==> src/rtl/seq_detect_scheduler.sv <==
// Round-robin scheduler sharing one bit-serial "sequence detector" among 2**IDW requesters.
// Define DET_MEALY_EN for a combinational (Mealy) detector: no DRAIN state, det_Z sampled in every shift cycle.
module seq_detect_scheduler #(
  parameter  int          IDW   = 1,
  parameter  int          WIDTH = 8,
  parameter  int          CNTW  = 4,
  localparam int unsigned NREQ  = 2**IDW
) (
  input  logic                    clk,
  input  logic                    reset,
  input  logic [NREQ-1:0]         req,
  input  logic [NREQ*WIDTH-1:0]   data,
  output logic [NREQ-1:0]         gnt,
  output logic                    busy,
  output logic                    det_rst_n,
  output logic                    det_I,
  input  logic                    det_Z,
  output logic                    done,
  output logic [CNTW-1:0]         hit_count,
  output logic [IDW-1:0]          resp_id
);

  localparam int BW = (WIDTH > 1) ? $clog2(WIDTH) : 1;

  typedef enum logic [2:0] {IDLE, CLEAR, SHIFT, DRAIN, DONE} state_t;

  state_t           state, next_state;
  logic [IDW-1:0]   ptr, sel, idx;
  logic             found;
  logic [WIDTH-1:0] sreg;
  logic [BW-1:0]    bit_cnt;
  logic             grant_edge, last_bit, sample;
  logic             det_rst_n_d, det_I_d;

  always_ff @(posedge clk or negedge reset) begin
    if (!reset) state <= IDLE;
    else        state <= next_state;
  end

  assign last_bit = (bit_cnt == BW'(WIDTH-1));

  always_comb begin
    next_state = state;
    case (state)
      IDLE:  if (|req) next_state = CLEAR;
      CLEAR: next_state = SHIFT;
`ifdef DET_MEALY_EN
      SHIFT: if (last_bit) next_state = DONE;
`else
      SHIFT: if (last_bit) next_state = DRAIN;
      DRAIN: next_state = DONE;
`endif
      DONE:  next_state = IDLE;
      default: next_state = IDLE;
    endcase
  end

  // Round-robin: first set request after ptr; the IDW-bit add wraps modulo NREQ.
  always_comb begin
    sel   = ptr;
    idx   = '0;
    found = 1'b0;
    for (int unsigned off = 1; off <= NREQ; off++) begin
      idx = ptr + IDW'(off);
      if (!found && req[idx]) begin
        sel   = idx;
        found = 1'b1;
      end
    end
  end

  always_comb begin
    grant_edge  = (state == IDLE) && (|req);
    busy        = (state != IDLE);
    done        = (state == DONE);
    gnt         = (state == CLEAR) ? (NREQ'(1) << resp_id) : '0;
    det_rst_n_d = (next_state != CLEAR);
    det_I_d     = (next_state == SHIFT) ? sreg[WIDTH-1] : 1'b0;
`ifdef DET_MEALY_EN
    sample      = (state == SHIFT);
`else
    // Moore Z lags its bit by one cycle, so shift cycle 0 carries no result yet.
    sample      = ((state == SHIFT) && (bit_cnt != '0)) || (state == DRAIN);
`endif
  end

  always_ff @(posedge clk or negedge reset) begin
    if (!reset) begin
      ptr       <= IDW'(NREQ-1);
      resp_id   <= '0;
      sreg      <= '0;
      bit_cnt   <= '0;
      hit_count <= '0;
      det_rst_n <= 1'b0;
      det_I     <= 1'b0;
    end else begin
      det_rst_n <= det_rst_n_d;
      det_I     <= det_I_d;
      if (grant_edge) begin
        ptr       <= sel;
        resp_id   <= sel;
        sreg      <= data[sel*WIDTH +: WIDTH];
        hit_count <= '0;
      end else if (next_state == SHIFT) begin
        sreg <= {sreg[WIDTH-2:0], 1'b0};
      end
      if (state == SHIFT) bit_cnt <= last_bit ? '0 : bit_cnt + 1'b1;
      else                bit_cnt <= '0;
      if (sample && det_Z && (hit_count != '1))
        hit_count <= hit_count + 1'b1;
    end
  end

endmodule

==> config.mk <==
export PLATFORM = asap7
export DESIGN_NAME = seq_detect_scheduler
export DESIGN_NICKNAME = d
export VERILOG_FILES = /design/src/rtl/seq_detect_scheduler.sv
export SDC_FILE = /design/constraint.sdc
export NUM_CORES = 1
export LEC_CHECK = 0
export BUFFER_PORTS_ARGS = -buffer_cell BUFx4_ASAP7_75t_R
export CORE_ASPECT_RATIO = 1.25
export CORE_MARGIN = 2.5
export CORE_UTILIZATION = 49
export CORNER = BC
export DETAILED_ROUTE_END_ITERATION = 8
export PLACE_DENSITY = 0.77
export SKIP_CTS_REPAIR_TIMING = 1
export SYNTH_ARGS = -nofsm -noshare
export SYNTH_HDL_FRONTEND = slang
export SYNTH_SLANG_ARGS = --single-unit
==> constraint.sdc <==
# times in ps, capacitances in fF
create_clock -name clk -period 173 [get_ports clk]
set_clock_uncertainty 5 [all_clocks]
set_input_delay 17.3 -clock clk [delete_from_list [all_inputs] [get_ports clk]]
set_output_delay 17.3 -clock clk [all_outputs]
set_load 1 [all_outputs]
======== Word-level counts from Yosys, hierarchy flattened ========
Index checks and enable logic that the tools add are counted.
cells by class
  add/sub/neg operators ................... 3
  $lt $le $gt $ge ......................... 2
  equal/unequal tests ..................... 8
  shift operators ......................... 2
  multiplexer cells ....................... 18
  reduce and logical (&&, ||, !) cells .... 13
operators with widths
  operator                                               count
  two-way mux 8 bit                                      2
  variable part select 16 x 5 -> 8 bit                   1
  two-way mux 3 bit                                      4
  one-hot mux 3 bit (4 select lines)                     1
  == test 3 x 2 -> 1 bit, second input constant          3
  two-way mux 1 bit                                      8
  two-way mux 4 bit                                      2
  == test 3 bit, second input constant                   2
  nonzero test 3 bit                                     2
  logical AND 1 bit                                      5
  adder 4 x 1 -> 4 bit, second input constant            1
  < comparator 1 x 2 -> 1 bit, second input constant     2
  inequality test 4 bit, second input constant           1
  nonzero test 2 bit                                     2
  adder 3 x 1 -> 3 bit, second input constant            1
  == test 3 x 1 -> 1 bit, second input constant          1
  zero test 3 bit                                        1
  inequality test 3 x 1 -> 1 bit, second input constant  1
  two-way mux 2 bit                                      1
  OR reduction 2 bit                                     1
  left shift 1 x 1 -> 2 bit, first input constant        1
  adder 1 bit, second input constant                     1
  zero test 1 bit                                        1
  logical OR 1 bit                                       1
storage, ports and cells
  flip-flop bits (word level) ............. 22
  output and inout port bits .............. 11
  word-level logic and storage cells ...... 54

======== Logic depth before layout (Yosys ltp) ========
  depth after elaboration ................. 9
  mapped depth ............................ 5

======== Worst setup path after synthesis ========
No wires, ideal clock.
  path kind ............................... register -> register
  start ................................... register state[1]
  end ..................................... register sreg[6]
  library setup time ...................... 14.8 ps
  arrival ................................. 154.8 ps
  required time ........................... 153.2 ps
  slack ................................... -1.6 ps
  stages on the path, launching flop included .. 6
  buffers on the path ..................... 1
  cell sequence ........................... DFFASRHQNx1 -> INVx1 -> AND4x1 -> BUFx6f -> OA21x2 -> AO221x2
on the way
  cells in the longest elaborated chain, start to end .. 4
ends and longest elaborated chain
  element                                         line  text
  start: declaration                              27    state_t state, next_state;
  start signal: assignment                        37    else state <= next_state;
  == test 3 x 2 -> 1 bit (tied with other cells)  44    case (state)
  one-hot mux 3 bit (4 select lines)              44
  == test 3 x 2 -> 1 bit                          104   end else if (next_state == SHIFT) begin
  nonzero test 2 bit (no line)                    -
  end signal: assignment                          102   sreg <= data[sel*WIDTH +: WIDTH];
  end signal: assignment                          105   sreg <= {sreg[WIDTH-2:0], 1'b0};
  end: declaration                                30    logic [WIDTH-1:0] sreg;
Several ways; a longest one is shown, not always the timed one.
A chain may end at the register's enable or synchronous reset.

======== Worst setup path after layout ========
  start ................................... register state[0]
  end ..................................... output gnt[0]
on the way
  cells in the longest elaborated chain, start to end .. 2
ends and longest elaborated chain
  element                 line  text
  == test 3 x 1 -> 1 bit  76    gnt = (state == CLEAR) ? (NREQ'(1) << resp_id) : '0;
  two-way mux 2 bit       76
  end: declaration        13    output logic [NREQ-1:0] gnt,
No other way between the ends.

==> results.md <==
- The worst hold path belongs to the class in -> async.
- For this design the ratio of total power to cell area is about 44,000 mW/mm².
- The worst relative slew slack is between 70% and 80%.
- The clock reaches the later pin of the worst-skew pair after roughly 35 ps.
- Of the total power, the clock network draws 9.6%.
- The synthesized instance count is around 130.
- The post-placement cell count is between 200 and 250.
- The number of detailed-route iterations in the first pass is 3.
- In this run the power spent charging and discharging nets is about 0.41 mW.
- In the synthesized netlist, the cells that appear most often are DFFASRHQNx1_ASAP7_75t_R (22), INVx1_ASAP7_75t_R (22), OA21x2_ASAP7_75t_R (19).
- The minimum clock period after layout is between 150 and 200 ps.
- The clock root buffer is BUFx2_ASAP7_75t_R.
- In this run the number of H-tree levels came out at 1.
- The final number of setup-violating endpoints is 11.
- Net switching is a little over a third of the power.
- After floorplanning, the core was divided into 24 placement rows.
- The post-detailed-route via-to-cell ratio is 5.76.
- 32 I/O pins were placed.
- The maximum frequency from static timing analysis is ~5.4 GHz.
- The synthesized design contains 22 register bits.
- Once detail routing completed, the nets flagged for antenna violations numbered 0.
- The area share of the leading cell type in the synthesized netlist is 44.9%.
- After legalization and detailed placement, the total HPWL measured roughly 330 µm.
- The area of the placeable core is 35.3 µm².
- The total routed wirelength is ~400 µm.
- The initial utilization of the core area, before any placement, comes to between 50% and 60%.
- Setup repair after global routing could not meet its margin everywhere.
- The warning count from the yosys run is 1.
- The largest buffer count on any clock path is 2.
- The via count is about 1,400.
- Measured along the x axis, the die boundary spans approximately 11 µm.
- The number of maximum-capacitance violations is 0.
- The netlist area before placement is between 15 and 20 µm².
- The critical path arrival is around 160 ps.
- The final number of hold-violating endpoints is 0.
- Overall power consumption after layout is estimated at 1.11 mW.
- The overall die height is roughly 12 µm.
- After detailed routing, the number of remaining DRC violations is 0.
- In the synthesized netlist the async set-or-reset flop fraction comes to 100%.
- The total overflow left after global routing is 0.
- The critical path class is reg -> out.
- The max-slew violation count is 0.
- The share of total power in sequential cells is a little under a third.
- The share of power burned in combinational logic is between 50% and 60%.
- The final estimated routing congestion in global placement is ~0.48.
- The antenna diode count is 0.
- The category of the worst setup path launch point is a flop.
- The internal power of the cells is 0.707 mW.
- The die covers 125 µm².
- The net count of the finished layout is ~220.
- TritonCTS built the clock tree.
- The clock-pin slew on the worst setup and hold paths is between 20 and 30 ps.
- The element type at the critical path end is an output port.
- For this run, the register share of the synthesized area comes to between 40 and 50%.
- The worst-case IR drop observed on VDD is around 0.023 V.
- The final reports fail on setup timing.
- The average wire per standard cell is approximately 1.6 µm.
- In this run the worst path has a maximum fanout of 3.
- Across all hold checks on the routed design, the worst slack comes to 11.5 ps.
- The number of violations reported at the end of detailed-routing iteration 0 is slightly above 50.
- The flow ran to the end, but the final reports show violations.
- Sorting the synthesized cells by area gives the leading types as DFFASRHQNx1_ASAP7_75t_R (45%), OA21x2_ASAP7_75t_R (10%), AND3x1_ASAP7_75t_R (6.1%), NOR2x1_ASAP7_75t_R (5.7%), INVx1_ASAP7_75t_R (5.2%).
- Once routing completed, OpenROAD measured the worst setup slack at -11.5 ps.
- The global router's overall resource usage is ~3.9%.
- The number of global-route vias before repair is between 1,000 and 1,500.
- The routed design uses 61 µm of M4 wire.
- Entering global routing, the biggest net connects 23 pins.
- For the pin with the worst max-slew slack, the measured transition is a little over 70 ps.
- The total M3 wirelength after detailed routing is roughly 180 µm.
- Of the available clock period, the critical path in the final layout requires 107%.
- For this design, the sink count on the clock tree is 22.
- The netlist uses 26 different library cells.
- The static leakage is around 14 nW.
- The count of buffers added on input and output ports is 31.
- The mean cell area of the mapped netlist is around 0.14 µm².
- The first global-routing pass estimated between 600 and 700 µm of wire.
- Data on the critical path is required at its endpoint by between 150 and 200 ps.
- Of the cells placed in the final design, the portion with a size suffix greater than 1 is around 45%.
- The library cell with the largest summed area after synthesis is DFFASRHQNx1_ASAP7_75t_R.
- The post-layout instance count excluding filler cells is roughly 250.
- The length of routed wiring on M2 is around 130 µm.
- The area added between synthesis and finish is 37.2%.
- Buffers inserted during clock tree synthesis total 3.
- Among all flip-flop cells after synthesis, the most frequent one is DFFASRHQNx1_ASAP7_75t_R.
-- sequential cells by signal, summed over array words and instances (netlist names) --
signal and cells:
bit_cnt 3, det_I 1, det_rst_n 1, hit_count 4
ptr 1, resp_id 1, sreg 8, state 3
-- cell type report --
cell class | count | area (µm²)
Clock buffer | 4 | 0.394
Fill cell | 207 | 9.89
Inverter | 23 | 1.08
Multi-Input combinational cell | 84 | 8.82
Sequential cell | 22 | 8.34
Tap cell | 48 | 1.40
Tie cell | 22 | 0.962
Timing Repair Buffer | 44 | 4.46
-- layout by cell type, fill, tap and decap left out, types with 4 or more instances in the layout --
cell / Yosys / final
OR2x2_ASAP7_75t_R: 4 / 4
DFFASRHQNx1_ASAP7_75t_R: 22 / 22
OR4x1_ASAP7_75t_R: 4 / 4
INVx1_ASAP7_75t_R: 22 / 21
AND2x2_ASAP7_75t_R: 5 / 5
AO221x1_ASAP7_75t_R: 6 / 6
AND3x1_ASAP7_75t_R: 13 / 13
OA21x2_ASAP7_75t_R: 19 / 19
NOR2x1_ASAP7_75t_R: 12 / 12
BUFx4_ASAP7_75t_R: 0 / 28
TIEHIx1_ASAP7_75t_R: 1 / 22
BUFx3_ASAP7_75t_R: 1 / 9
BUFx2_ASAP7_75t_R: 1 / 5
-- routing by layer --
layer	up-vias	share of wire, %	GRT usage [%]
M1	561	-	-
M2	760	34	7.27
M5	0	5.3	1.61
M6	0	0	0
M7	-	0	0
M4	18	15	3.24
M3	84	45	7.13
-- cells by family after synthesis --
logic type | count (synthesis) | synth area share (%)
buffers and inverters | 26 | 7.31
AOI/OAI and AO/OA | 36 | 21.8
DFF | 22 | 44.9
xor gates and xnor gates | 4 | 3.46
and+or+nand+nor | 44 | 22.2
other | 1 | 0.236
-- metrics by stage --
step                cell area [µm²]  TNS, ps  util, %  setup WS, ps
floorplan                      19.5    -5.89        -        -0.908
global placement               24.4        0     69.1          9.44
detailed placement             24.4        0     69.1          7.29
CTS                            24.8    -52.7     70.2         -26.5
global route                   25.5     -120     72.0         -17.1
finish                         25.5    -73.1     72.0         -11.5
-- critical path: stages (launching register included) --
cell and delay [ps]:
DFFASRHQNx1_ASAP7_75t_R 51, BUFx3_ASAP7_75t_R 20, INVx3_ASAP7_75t_R 6, AND3x1_ASAP7_75t_R 20
AND2x2_ASAP7_75t_R 17, BUFx4f_ASAP7_75t_R 12
-- power groups by stage --
stage	Combinational (mW)	Clock [mW]	Sequential, mW
finish	0.653	0.106	0.352
global route	0.685	0.112	0.358
CTS	0.613	0.108	0.354
detailed placement	0.610	0	0.359
global placement	0.603	0	0.358
floorplan	0.454	0	0.359
-- path summary, 6_finish.rpt --
kind / startpoint / end / slack [ps] / depth (start not counted)
worst max register to register: state[0] / sreg[1] / -7 / 6
min in group clk: data[0] / sreg[0] / 17 / 4
max in group asynchronous: reset / ptr / 114 / 3
worst min register to register: sreg[7] / det_I / 36 / 1
worst min-delay path: reset / sreg[5] / 12 / 3
worst max-delay path: state[0] / gnt[0] / -12 / 5
No activity file was read; power rests on OpenSTA's default activity.
